[config.mk]
export PLATFORM = ihp-sg13g2
export DESIGN_NAME = event_logger
export DESIGN_NICKNAME = d
export VERILOG_FILES = /design/src/rtl/event_logger_pkg.sv /design/src/rtl/event_fifo.sv /design/src/rtl/event_logger.sv
export SDC_FILE = /design/constraint.sdc
export NUM_CORES = 1
export LEC_CHECK = 0
export BUFFER_PORTS_ARGS = -buffer_cell sg13g2_buf_2
export CAP_MARGIN = 10
export CORE_ASPECT_RATIO = 0.9
export CORE_MARGIN = 20
export CORE_UTILIZATION = 63
export DETAILED_ROUTE_END_ITERATION = 10
export HOLD_SLACK_MARGIN = 0.15
export MAX_ROUTING_LAYER = Metal4
export PLACE_DENSITY_LB_ADDON = 0.2
export REMOVE_ABC_BUFFERS = 1
export SLEW_MARGIN = 5
export SYNTH_ARGS = -nofsm -noshare
export SYNTH_HDL_FRONTEND = slang
export SYNTH_SLANG_ARGS = --single-unit
[constraint.sdc]
create_clock -name clk -period 2 [get_ports clk]
set_input_delay 0.1 -clock clk [delete_from_list [all_inputs] [get_ports clk]]
set_output_delay 0.1 -clock clk [all_outputs]
set_load 0.02 [all_outputs]
[src/rtl/event_logger_pkg.sv]
// Shared definitions for the event logger: record field widths, the
// "no event" classifier code, the serializer state type and the helper that
// picks one byte out of a 24-bit record.
package event_logger_pkg;

    localparam int ts_w   = 16;
    localparam int scnt_w = 6;
    localparam int rec_w  = 24;

    localparam logic [1:0]        event_none = 2'b00;
    localparam logic [scnt_w-1:0] scnt_max   = 6'd63;

    // Which byte of the head record is currently presented on the output.
    typedef enum logic [1:0] {
        BYTE0 = 2'd0,
        BYTE1 = 2'd1,
        BYTE2 = 2'd2
    } ser_state_t;

    // Record layout is {class, spikes, ts}; byte 0 is the most significant.
    function automatic logic [7:0] select_byte(input logic [rec_w-1:0] rec,
                                               input ser_state_t       sel);
        logic [7:0] b;
        case (sel)
            BYTE0:   b = rec[23:16];
            BYTE1:   b = rec[15:8];
            BYTE2:   b = rec[7:0];
            default: b = 8'h00;
        endcase
        return b;
    endfunction

endpackage

[src/rtl/event_fifo.sv]
// Synchronous record FIFO for the event logger.
// Ports:
//   clk, rst      clock, asynchronous active-low reset
//   push, pop     write request / read request (pop ignored while empty)
//   wr_data       record to store
//   rd_data       head record (valid while !empty)
//   level         number of stored records, 0..DEPTH
//   full, empty   status flags
// A push while full is still accepted when a pop happens in the same cycle.
module event_fifo
    import event_logger_pkg::*;
#(
    parameter  int DEPTH = 8,
    localparam int AW    = $clog2(DEPTH),
    localparam int LW    = AW + 1
) (
    input  logic             clk,
    input  logic             rst,
    input  logic             push,
    input  logic             pop,
    input  logic [rec_w-1:0] wr_data,
    output logic [rec_w-1:0] rd_data,
    output logic [LW-1:0]    level,
    output logic             full,
    output logic             empty
);

    logic [rec_w-1:0] mem_r [DEPTH];
    logic [AW-1:0]    wr_ptr_r;
    logic [AW-1:0]    rd_ptr_r;
    logic [LW-1:0]    level_r;
    logic             wr_en_s;
    logic             rd_en_s;

    assign empty   = (level_r == {LW{1'b0}});
    assign full    = (level_r == LW'(DEPTH));
    assign rd_en_s = pop && !empty;
    // A pop frees the head slot this cycle, so a full FIFO can still take a push.
    assign wr_en_s = push && (!full || rd_en_s);
    assign rd_data = mem_r[rd_ptr_r];
    assign level   = level_r;

    // Record storage.
    always_ff @(posedge clk or negedge rst) begin
        if (!rst) begin
            for (int i = 0; i < DEPTH; i++) begin
                mem_r[i] <= {rec_w{1'b0}};
            end
        end else if (wr_en_s) begin
            mem_r[wr_ptr_r] <= wr_data;
        end
    end

    // Pointers wrap naturally because DEPTH is a power of two.
    always_ff @(posedge clk or negedge rst) begin
        if (!rst) begin
            wr_ptr_r <= {AW{1'b0}};
            rd_ptr_r <= {AW{1'b0}};
        end else begin
            if (wr_en_s) begin
                wr_ptr_r <= wr_ptr_r + AW'(1'b1);
            end
            if (rd_en_s) begin
                rd_ptr_r <= rd_ptr_r + AW'(1'b1);
            end
        end
    end

    // Occupancy counter; simultaneous push and pop leaves it unchanged.
    always_ff @(posedge clk or negedge rst) begin
        if (!rst) begin
            level_r <= {LW{1'b0}};
        end else begin
            case ({wr_en_s, rd_en_s})
                2'b10:   level_r <= level_r + LW'(1'b1);
                2'b01:   level_r <= level_r - LW'(1'b1);
                default: level_r <= level_r;
            endcase
        end
    end

endmodule

[src/rtl/event_logger.sv]
// Event logger: stamps each classified event with a spike count and a
// timestamp, buffers the 24-bit records and streams them out as 3 bytes.
// Ports:
//   clk, rst      clock, asynchronous active-low reset
//   spike_in      spike strobe, counted once per high cycle
//   event_in      classifier output, 2'b00 means no event
//   out_ready     sink accepts out_data this cycle
//   out_valid     a byte of the head record is presented
//   out_data      current byte of the head record
//   fifo_level    records stored, 0..DEPTH
//   overflow      sticky, an event was dropped because the FIFO was full
module event_logger
    import event_logger_pkg::*;
#(
    parameter int DEPTH = 8
) (
    input  logic                     clk,
    input  logic                     rst,
    input  logic                     spike_in,
    input  logic [1:0]               event_in,
    input  logic                     out_ready,
    output logic                     out_valid,
    output logic [7:0]               out_data,
    output logic [$clog2(DEPTH):0]   fifo_level,
    output logic                     overflow
);

    logic [ts_w-1:0]   ts_r;
    logic [scnt_w-1:0] scnt_r;
    logic              overflow_r;
    ser_state_t        state_r;
    ser_state_t        state_next_s;

    logic              event_s;
    logic              xfer_s;
    logic              pop_s;
    logic              full_s;
    logic              empty_s;
    logic [scnt_w-1:0] spikes_s;
    logic [rec_w-1:0]  rec_s;
    logic [rec_w-1:0]  head_rec_s;

    assign event_s   = (event_in != event_none);
    assign xfer_s    = !empty_s && out_ready;
    assign pop_s     = xfer_s && (state_r == BYTE2);
    assign rec_s     = {event_in, spikes_s, ts_r};
    assign out_valid = !empty_s;
    assign overflow  = overflow_r;

    // Spike count for the record includes a spike arriving in the event cycle.
    always_comb begin
        spikes_s = scnt_r;
        if (scnt_r == scnt_max) begin
            spikes_s = scnt_max;
        end else begin
            spikes_s = scnt_r + {{(scnt_w-1){1'b0}}, spike_in};
        end
    end

    // Free-running timestamp.
    always_ff @(posedge clk or negedge rst) begin
        if (!rst) begin
            ts_r <= 16'd0;
        end else begin
            ts_r <= ts_r + 16'd1;
        end
    end

    // Saturating spike counter, cleared on every event even if it is dropped.
    always_ff @(posedge clk or negedge rst) begin
        if (!rst) begin
            scnt_r <= {scnt_w{1'b0}};
        end else if (event_s) begin
            scnt_r <= {scnt_w{1'b0}};
        end else if (spike_in && (scnt_r != scnt_max)) begin
            scnt_r <= scnt_r + {{(scnt_w-1){1'b0}}, 1'b1};
        end
    end

    // Sticky drop flag: full and no pop making room this cycle.
    always_ff @(posedge clk or negedge rst) begin
        if (!rst) begin
            overflow_r <= 1'b0;
        end else if (event_s && full_s && !pop_s) begin
            overflow_r <= 1'b1;
        end
    end

    // Serializer state register.
    always_ff @(posedge clk or negedge rst) begin
        if (!rst) begin
            state_r <= BYTE0;
        end else begin
            state_r <= state_next_s;
        end
    end

    // Serializer next state: advance only on a transfer.
    always_comb begin
        state_next_s = state_r;
        case (state_r)
            BYTE0: begin
                if (xfer_s) state_next_s = BYTE1;
                else        state_next_s = BYTE0;
            end
            BYTE1: begin
                if (xfer_s) state_next_s = BYTE2;
                else        state_next_s = BYTE1;
            end
            BYTE2: begin
                if (xfer_s) state_next_s = BYTE0;
                else        state_next_s = BYTE2;
            end
            default: state_next_s = BYTE0;
        endcase
    end

    // Output byte of the head record; zero while nothing is buffered.
    always_comb begin
        out_data = 8'h00;
        if (empty_s) begin
            out_data = 8'h00;
        end else begin
            out_data = select_byte(head_rec_s, state_r);
        end
    end

    event_fifo #(
        .DEPTH (DEPTH)
    ) u_fifo (
        .clk     (clk),
        .rst     (rst),
        .push    (event_s),
        .pop     (pop_s),
        .wr_data (rec_s),
        .rd_data (head_rec_s),
        .level   (fifo_level),
        .full    (full_s),
        .empty   (empty_s)
    );

endmodule

==> results of run 1 <==
==> synth_stat cells (all sizes together), types with 8 or more instances <==
cell type / instances
mux4: 48
nand3: 11
a22oi: 15
mux2: 213
nand4: 16
dfrbpq: 227
xnor2: 18
a21oi: 12
and2: 9
buf: 76
nor2: 10
inv: 8
xor2: 9
nand2: 14
==> registers in the layout, indices dropped and copies added, names as in the netlist <==
name             count
u_fifo.mem_r       192
ts_r                16
scnt_r               6
u_fifo.level         4
u_fifo.rd_ptr_r      3
u_fifo.wr_ptr_r      3
state_r              2
overflow             1
==> layer usage <==
metal   vias up  GRT usage
Metal3       75      0.148
Metal4        0          0
Metal1     3055          -
Metal5        -          -
Metal2     2948      0.222
==> final cells by class <==
type	count	area (um2)	area share
inverters	8	43.5	0.00205
repair buffers	150	1200	0.0564
clock buffers	42	1710	0.0805
flip-flops and latches	227	11100	0.524
multi-input cells	399	7170	0.337
==> tightest hold or removal path, stage by stage <==
cell and delay, ps:
buf_2 70, nor2_1 50, nand4_1 80, o21ai_1 70, xor2_1 60
==> power by group <==
part	total [W]	switching (W)	internal, W
clock network	0.00404	0.00132	0.00272
logic	0.00383	0.00152	0.00231
registers	0.00781	0.000406	0.00740
total	0.0157	0.00325	0.0124
==> timing repair <==
| action | in CTS | in global routing |
|---|---|---|
| endpoints found under the setup margin | 0 | 0 |
| endpoints found under the hold margin | 10 | 0 |
| hold buffers | 5 | 0 |
==> through the flow <==
stage	hold WS, ps	std cells	setup WS [ps]	util	instance area (um2)
after floorplan	197	634	-151	-	18300
after global placement	268	779	338	0.649	19400
after detailed placement	269	779	325	0.649	19400
after CTS	152	826	148	0.709	21200
after global routing	175	826	24.2	0.709	21200
final	178	826	156	0.709	21200
==> kinds of logic after synthesis <==
| logic type | count (synthesis) | share of synthesized area |
|---|---|---|
| DFF | 227 | 0.576 |
| muxes | 261 | 0.295 |
| buffers and inverters | 84 | 0.0532 |
| and+or+nand+nor | 78 | 0.0387 |
| AOI/OAI and AO/OA | 33 | 0.0173 |
| xor gates and xnor gates | 27 | 0.0203 |
==> worst max path at each step <==
| stage | start | endpoint | cells after the start |
|---|---|---|---|
| after detailed placement | state_r[0] | u_fifo.mem_r[41] | 6 |
| after floorplan | state_r[0] | u_fifo.mem_r[100] | 4 |
| after CTS | u_fifo.rd_ptr_r[1] | out_data[4] | 6 |
| after global placement | state_r[0] | u_fifo.mem_r[137] | 6 |
| after global routing | u_fifo.rd_ptr_r[1] | out_data[3] | 6 |
| final | u_fifo.rd_ptr_r[1] | out_data[4] | 6 |
==> results.sh, run 1 <==
export IMPL_status="finished clean"
export IMPL_taps=0
export IMPL_overflow=0
export IMPL_min_to="u_fifo.level[0]"
export IMPL_worstPathArrival_ps=1740
export IMPL_antenna_found_initial=0
export IMPL_routabilityCongestion=0.581
export IMPL_wl_metal2_um=16600
export IMPL_numClockSinks=227
export IMPL_maxSlewViolCount=0
export IMPL_yosysTopAreaCell="dfrbpq_1"
export IMPL_drc=0
export IMPL_start_kind="flop"
export IMPL_die_h_um=206
export IMPL_cts_setup_buffers=0
export IMPL_grt_max_degree=9
export IMPL_wl_metal4_um=399
export IMPL_slew_headroom=0.801
export IMPL_timing_rr_start="state_r[0]"
export IMPL_nFillCells=1154
export IMPL_metal3_length_um=14300
export IMPL_track_usage=0.126
export IMPL_cts_resized=0
export IMPL_drive_gt1_frac=0.0920
export IMPL_cts_tree="done"
export IMPL_ir_drop_uv=5890
export IMPL_cellLeakagePower_nw=722
export IMPL_nNetsFinal=830
export IMPL_die_area_mm2=0.0463
export IMPL_cpMaxStageDelayCell="buf_1"
export IMPL_hp_class="primary input to flop"
export IMPL_maxCapViolCount=0
export IMPL_mostFrequentLayoutCell="dfrbpq_1"
export IMPL_layout_common_cells="dfrbpq_1 (227), mux2_1 (213), buf_1 (113)"
export IMPL_yosys_warnings=1
export IMPL_synth_top_cell_area_share=0.576
export IMPL_finalSetupTns_ps=0
export IMPL_tightest_slew_ps=499
export IMPL_setup_violations=0
export IMPL_cts_root_buf="buf_8"
export IMPL_initial_utilization=0.645
export IMPL_num_io_pins=20
export IMPL_detail_route_wl_per_cell_um=37.9
export IMPL_totalWireLength_um=31300
export IMPL_power_density_mw_per_mm2=739
export IMPL_diodes=0
export IMPL_final_antenna_net_count=0
export IMPL_fmax_mhz=542
export IMPL_hp_start="event_in[1]"
export IMPL_crit_top_cell="buf_1"
export IMPL_yosys_top_cells_area="dfrbpq_1 (58%), mux2_1 (20%), mux4_1 (9.5%)"
export IMPL_yosysUniqueCellTypes=30
export IMPL_avgViaCountPerCell=7.36
export IMPL_core_mm2=0.0300
export IMPL_crit_path_end_kind="primary output"
export IMPL_synth_area_mm2=0.0193
export IMPL_cp_top_family="buffers and inverters"
export IMPL_r2r_cells=6
export IMPL_cts_buffers_inserted=38
export IMPL_hold_path_depth=5
export IMPL_area_growth_syn_to_layout_pct=9.96
export IMPL_critPathBufInv=3
export IMPL_ys_ff_latch=227
export IMPL_required_ps=1900
export IMPL_crit_path_max_incr_delay_ps=340
export IMPL_cts_buffer_depth=3
export IMPL_skew_ps=6.16
export IMPL_die_w_um=225
export IMPL_ys_seq_area_frac=0.576
export IMPL_drv_fanout=0
export IMPL_io_buffers=19
export IMPL_routed_top_layer="Metal4"
export IMPL_cp_max_fo=7
export IMPL_grt_pass1_vias=6618
export IMPL_via_count=6078
export IMPL_dr_pass1_iters=4
export IMPL_fin_crit_ps=1840
export IMPL_worstReg2RegEnd="u_fifo.mem_r[40]"
export IMPL_path_cells="buf_1 > buf_1 > mux4_1 > a22oi_1 > a21oi_1 > buf_2"
export IMPL_synthesis_instances=710
export IMPL_row_count=43
export IMPL_drt_iter0_drc=236
export IMPL_rsz0062_at_grt="no"
export IMPL_finalHoldViolCount=0
export IMPL_htreeDepth=3
export IMPL_critPathKind="flop to primary output"
export IMPL_dp_hpwl_um=22500
export IMPL_finalPower_w=0.0157
export IMPL_clkSlewWorstSetupHoldPaths_ps=30
export IMPL_avgSynthCellArea_um2=27.2
export IMPL_synth_ff_type="dfrbpq_1"
export IMPL_r2r_slack_ps=340
export IMPL_clk_latency_ps=290
export IMPL_grt_pass1_wl_um=48900
export IMPL_fin_crit_sh=0.922
(Power assumes the default switching activity.)
==> run 2: changes to the inputs <==
PLACE_DENSITY = 0.88   (was not set)
PLACE_DENSITY_LB_ADDON = not set   (was 0.2)
==> run 2 against run 1 <==
Critical path depth unchanged. First-iteration DRC count up 66%. Core utilization up 0.12 points. Clock power up 1%. Via count up 6.3%. Sequential power about the same. Worst hold slack better by 17 ps. Clock skew up 2.5 ps. Global-route usage up 0.93 points. Total power up 1.0%. Routed wire length up 7.5%. Non-clock buffer count down 4.
==> results.sh, run 2 (same netlist as run 1, synthesis figures left out) <==
export IMPL_status="finished clean"
export IMPL_track_usage=0.135
export IMPL_num_io_pins=20
export IMPL_mostFrequentLayoutCell="dfrbpq_1"
export IMPL_fmax_mhz=539
export IMPL_detail_route_wl_per_cell_um=40.9
export IMPL_post_place_ws_ps=347
export IMPL_avgViaCountPerCell=7.86
export IMPL_crit_path_max_incr_delay_ps=380
export IMPL_via_count=6458
export IMPL_cellLeakagePower_nw=736
export IMPL_fin_crit_sh=0.928
export IMPL_antenna_found_initial=0
export IMPL_rsz0062_at_grt="no"
export IMPL_numClockSinks=227
export IMPL_finalHoldViolCount=0
export IMPL_start_kind="flop"
export IMPL_grt_max_degree=9
export IMPL_area_growth_syn_to_layout_pct=10.1
export IMPL_fin_ws_ps=145
export IMPL_finalSetupTns_ps=0
export IMPL_cts_buffer_depth=3
export IMPL_htreeDepth=3
export IMPL_switching_share=0.213
export IMPL_power_frac_comb=0.248
export IMPL_skew_ps=8.69
export IMPL_reg_top3="u_fifo.mem_r x192, ts_r x16, scnt_r x6"
export IMPL_clkSlewWorstSetupHoldPaths_ps=20
export IMPL_internal_power_w=0.0125
export IMPL_path_cells="buf_4 > buf_4 > and2_1 > a22oi_1 > a21oi_1 > buf_2"
export IMPL_row_count=43
export IMPL_cpMaxStageDelayCell="dfrbpq_1"
export IMPL_ir_drop_uv=9340
export IMPL_die_w_um=225
export IMPL_clk_latency_ps=300
export IMPL_fin_area_mm2=0.0213
export IMPL_hold_path_depth=5
export IMPL_io_buffers=19
export IMPL_maxCapViolCount=0
export IMPL_drt_iter0_drc=391
export IMPL_hp_class="primary input to flop"
export IMPL_drv_fanout=0
export IMPL_slew_headroom=0.791
export IMPL_overflow=0
export IMPL_worstPathArrival_ps=1760
export IMPL_routabilityCongestion=0.582
export IMPL_power_density_mw_per_mm2=745
export IMPL_regMostFlops="u_fifo.mem_r"
export IMPL_r2r_cells=6
export IMPL_placedInstanceArea_mm2=0.0195
export IMPL_p_clk_frac=0.257
export IMPL_cts_buffers_inserted=38
export IMPL_nNetsFinal=826
export IMPL_die_area_mm2=0.0463
export IMPL_grt_pass1_wl_um=52200
export IMPL_seqPwrFrac=0.495
export IMPL_final_antenna_net_count=0
export IMPL_crit_path_end_kind="primary output"
export IMPL_grt_pass1_vias=6857
export IMPL_setup_violations=0
export IMPL_required_ps=1900
export IMPL_p_switching_w=0.00337
export IMPL_largest_reg_flops=192
export IMPL_drive_gt1_frac=0.103
export IMPL_initial_utilization=0.645
export IMPL_diodes=0
export IMPL_hold_slack_ps=194
export IMPL_fin_crit_ps=1860
export IMPL_taps=0
export IMPL_totalWireLength_um=33600
export IMPL_cts_root_buf="buf_8"
export IMPL_crit_top_cell="buf_4"
export IMPL_maxSlewViolCount=0
export IMPL_dr_pass1_iters=4
export IMPL_cp_max_fo=8
export IMPL_cts_tree="done"
export IMPL_cts_setup_buffers=0
export IMPL_core_mm2=0.0300
export IMPL_layout_common_cells="dfrbpq_1 (227), mux2_1 (213), buf_1 (100)"
export IMPL_die_h_um=206
export IMPL_tightest_slew_ps=524
export IMPL_critPathKind="flop to primary output"
export IMPL_dp_hpwl_um=22600
export IMPL_drc=0
## run 2: changes by cell type in the layout (fill, tap and decap cells not counted), sizes merged
cell,change
buf,-4
## run 2: per-stage QoR
step                std cells  utilization  total power [W]
finish                    822        0.710           0.0158
global route              822        0.710           0.0162
CTS                       822        0.710           0.0158
detailed placement        775        0.650           0.0117
global placement          775        0.650           0.0116
floorplan                 634            -           0.0109
## run 2: area by class of cell
| cell class | instances | area [um2] |
|---|---|---|
| inverter | 8 | 43.5 |
| clock buffer | 42 | 1710 |
| multi-input combinational | 399 | 7170 |
| timing repair buffer | 146 | 1230 |
| sequential | 227 | 11100 |
| fill | 1074 | 8690 |
## run 2: repair_timing
item,in CTS,in global routing
hold endpoints to repair,10,0
hold buffers,5,0
resized for setup,0,1
endpoints found under the setup margin,0,3
## run 2: final timing paths
path / slack [ps] / end / start
max: 140 / out_data[7] / u_fifo.rd_ptr_r[0]
min: 190 / u_fifo.level[0] / event_in[0]
max reg2reg: 290 / u_fifo.mem_r[89] / u_fifo.level[1]
min reg2reg: 290 / ts_r[15] / ts_r[15]
max in group asynchronous: 780 / u_fifo.mem_r[91] / rst
min in group asynchronous: 440 / u_fifo.mem_r[5] / rst
## run 2: power groups by stage
stage | clock, W | sequential (W) | combinational (W)
detailed placement | 0 | 0.00787 | 0.00384
CTS | 0.00408 | 0.00784 | 0.00390
global placement | 0 | 0.00780 | 0.00378
global route | 0.00424 | 0.00791 | 0.00410
floorplan | 0 | 0.00799 | 0.00294
finish | 0.00408 | 0.00784 | 0.00393
## run 2: critical path, delay by kind of cell, from the launching register on
family          cells  cell delay, ps
buf+inv             3             570
compound gates      2             280
flops               1             380
simple gates        1             240
## run 2: per-layer routing
metal   part of all wire  routed length [um]  vias to the layer above  GRT usage
Metal5                 0                   0                        -          -
Metal4             0.040                1350                        0    0.00355
Metal3              0.43               14400                      206      0.146
Metal2              0.53               17900                     3209      0.253
Metal1                 -                   -                     3043          -
==> run 3: changes to the inputs <==
CORE_UTILIZATION = 61   (was 63)
PLACE_DENSITY = 0.85   (was 0.88)
SYNTH_HIERARCHICAL = 1   (was not set)
clock period = 1.8 ns   (was 2 ns; I/O delays follow)
==> run 3 against run 2 <==
Cell count grew 3.6%. Combinational power grew 21%. Count of clock-buffer cells in the layout is the same. Critical path type is now flop to flop. Sequential cell count is the same. Via count shrank 0.25%. Register-to-register slack lost 200 ps.
==> results.sh, run 3 <==
export IMPL_dr_pass1_iters=5
export IMPL_yosysMostFrequentCell="dfrbpq_1"
export IMPL_synth_area_mm2=0.0198
export IMPL_crit_path_end_kind="flop"
export IMPL_regArea_mm2=0.0111
export IMPL_mostFrequentLayoutCell="dfrbpq_1"
export IMPL_numClockSinks=227
export IMPL_reg_top3="u_fifo/mem_r x192, ts_r x16, scnt_r x6"
export IMPL_via_count=6442
export IMPL_cp_max_fo=7
export IMPL_totalWireLength_um=33000
export IMPL_yosys_top_cells_area="dfrbpq_1 (56%), mux2_1 (20%), mux4_1 (9.2%)"
export IMPL_crit_path_max_incr_delay_ps=220
export IMPL_path_cells="nor4_1 > inv_1 > nand2_1 > nor2b_1 > nand3b_1 > buf_4 > buf_1 > nand4_1 > buf_4 > buf_1 > mux2_1"
export IMPL_start_kind="flop"
export IMPL_row_count=44
export IMPL_yosys_warnings=4
export IMPL_cts_root_buf="buf_8"
export IMPL_r2r_slack_ps=90
export IMPL_nFillCells=1171
export IMPL_layoutNonFillerInstCount=852
export IMPL_grt_max_degree=9
export IMPL_layout_common_cells="dfrbpq_1 (226), mux2_1 (223), buf_1 (98)"
export IMPL_clkSlewWorstSetupHoldPaths_ps=30
export IMPL_grt_pass1_vias=6950
export IMPL_maxCapViolCount=0
export IMPL_p_switching_w=0.00376
export IMPL_synth_top_cell_area_share=0.561
export IMPL_hold_slack_ps=179
export IMPL_largest_reg_flops=192
export IMPL_cts_buffer_depth=3
export IMPL_multi_input_area_mm2=0.00737
export IMPL_drive_gt1_frac=0.133
export IMPL_final_antenna_net_count=0
export IMPL_status="finished clean"
export IMPL_num_io_pins=20
export IMPL_metal3_length_um=14500
export IMPL_internal_power_w=0.0141
export IMPL_r2r_cells=11
export IMPL_avgViaCountPerCell=7.56
export IMPL_slew_headroom=0.818
export IMPL_power_frac_comb=0.265
export IMPL_crit_start="u_fifo/level[2]"
export IMPL_cellLeakagePower_nw=813
export IMPL_placedInstanceArea_mm2=0.0198
export IMPL_drt_iter0_drc=369
export IMPL_fin_area_mm2=0.0218
export IMPL_skew_ps=4.82
export IMPL_finalPower_w=0.0179
export IMPL_regMostFlops="u_fifo/mem_r"
export IMPL_wl_metal4_um=1140
export IMPL_core_mm2=0.0315
export IMPL_detail_route_wl_per_cell_um=38.7
export IMPL_worstPathArrival_ps=1870
export IMPL_die_h_um=211
export IMPL_yosysTopAreaCell="dfrbpq_1"
export IMPL_antenna_found_initial=0
export IMPL_worstReg2RegEnd="u_fifo/mem_r[64]"
export IMPL_initial_utilization=0.629
export IMPL_cts_tree="done"
export IMPL_avgSynthCellArea_um2=27.5
export IMPL_critPathCapture="u_fifo/mem_r[64]"
export IMPL_synthesis_instances=720
export IMPL_cpMaxStageDelayCell="buf_1"
export IMPL_hp_start="out_ready"
export IMPL_htreeDepth=3
export IMPL_fmax_mhz=586
export IMPL_routabilityCongestion=0.565
export IMPL_cts_buffers_inserted=38
export IMPL_track_usage=0.124
export IMPL_wl_metal2_um=17400
export IMPL_clk_latency_ps=290
export IMPL_synth_ff_type="dfrbpq_1"
export IMPL_ys_ff_latch=227
export IMPL_fin_crit_ps=1710
export IMPL_seqPwrFrac=0.483
export IMPL_setup_violations=0
export IMPL_die_w_um=230
export IMPL_critPathKind="flop to flop"
export IMPL_dp_hpwl_um=23200
export IMPL_timing_rr_start="u_fifo/level[2]"
export IMPL_overflow=0
export IMPL_die_area_mm2=0.0485
export IMPL_ir_drop_uv=10700
export IMPL_p_clk_frac=0.252
export IMPL_drc=0
export IMPL_finalSetupTns_ps=0
export IMPL_diodes=0
export IMPL_nNetsFinal=856
export IMPL_tightest_slew_ps=457
export IMPL_fin_crit_sh=0.948
export IMPL_required_ps=1970
export IMPL_grt_pass1_wl_um=51400
export IMPL_ys_seq_area_frac=0.561
export IMPL_drv_fanout=0
export IMPL_power_density_mw_per_mm2=822
export IMPL_io_buffers=19
export IMPL_yosysUniqueCellTypes=33
export IMPL_dp_cells=795
export IMPL_area_growth_syn_to_layout_pct=9.93
export IMPL_taps=0
export IMPL_hp_class="primary input to flop"
export IMPL_finalHoldViolCount=0
export IMPL_switching_share=0.210
export IMPL_synth_commonest_cells="dfrbpq_1 (227), mux2_1 (223), mux4_1 (48)"
export IMPL_maxSlewViolCount=0
run 3: cell types whose count changed in the layout (fill, tap and decap cells not counted), moves of 4 or more:
cell     previous run  this run
nor2_1             10        18
mux2_2              0         4
a22oi_1            15        11
buf_2              33        39
mux2_1            213       223
nand4_1            16         9
buf_8              10        17
nor2b_1             3        10
buf_4               7        16
run 3: worst min-delay path by stage:
stage          slack (ps)  cells past startpoint    endpoint
2_1_floorplan         190                      0    overflow
3_3_place_gp          260                      1  state_r[0]
3_5_place_dp          280                      1    ts_r[15]
4_1_cts               160                      5  state_r[0]
5_1_grt               180                      4  state_r[1]
6_report              180                      5  state_r[0]
run 3: logic make-up after synthesis:
kind of cell,count (synthesis),share of synthesized area
XOR/XNOR,25,0.0183
AO/OA/AOI/OAI,26,0.0133
multiplexers,275,0.300
buffers and inverters,81,0.0675
flip-flops,227,0.561
AND/OR/NAND/NOR,86,0.0395
run 3: repair_timing:
action	in CTS	in global routing
hold buffers	5	0
resized for setup	3	17
setup buffers	2	8
cloned	0	0
setup endpoints to repair	12	164
pin swaps	0	1
hold endpoints to repair	10	0
run 3: critical path, delay by kind of cell (launching register included):
family / cells / cell delay, ps
and+or+nand+nor: 5 / 520
buffers and inverters: 5 / 650
DFF: 1 / 190
muxes: 1 / 220
run 3: power groups by stage:
stage               Combinational, W  Clock, W  Sequential [W]
finish                       0.00474   0.00451         0.00865
global route                 0.00499   0.00470         0.00872
CTS                          0.00465   0.00452         0.00864
detailed placement           0.00457         0         0.00869
global placement             0.00449         0         0.00863
floorplan                    0.00351         0         0.00889
run 3: routing by layer:
layer,vias to the layer above,track usage,share of wire
Metal1,3106,-,-
Metal2,3160,0.221,0.53
Metal3,176,0.143,0.44
Metal4,0,0.00400,0.035
Metal5,-,-,0
run 3: per-stage QoR:
step / setup WS [ps] / utilization
6_report: 94.3 / 0.691
5_1_grt: -26.1 / 0.691
4_1_cts: 1.02 / 0.686
3_5_place_dp: 24.7 / 0.628
3_3_place_gp: 154 / 0.628
2_1_floorplan: -926 / -
run 3: area by class of cell:
cell class / instances / share of cell area
flip-flops and latches: 227 / 0.510
repair buffers: 166 / 0.0719
multi-input cells: 412 / 0.338
clock buffers: 42 / 0.0784
inverters: 5 / 0.00125
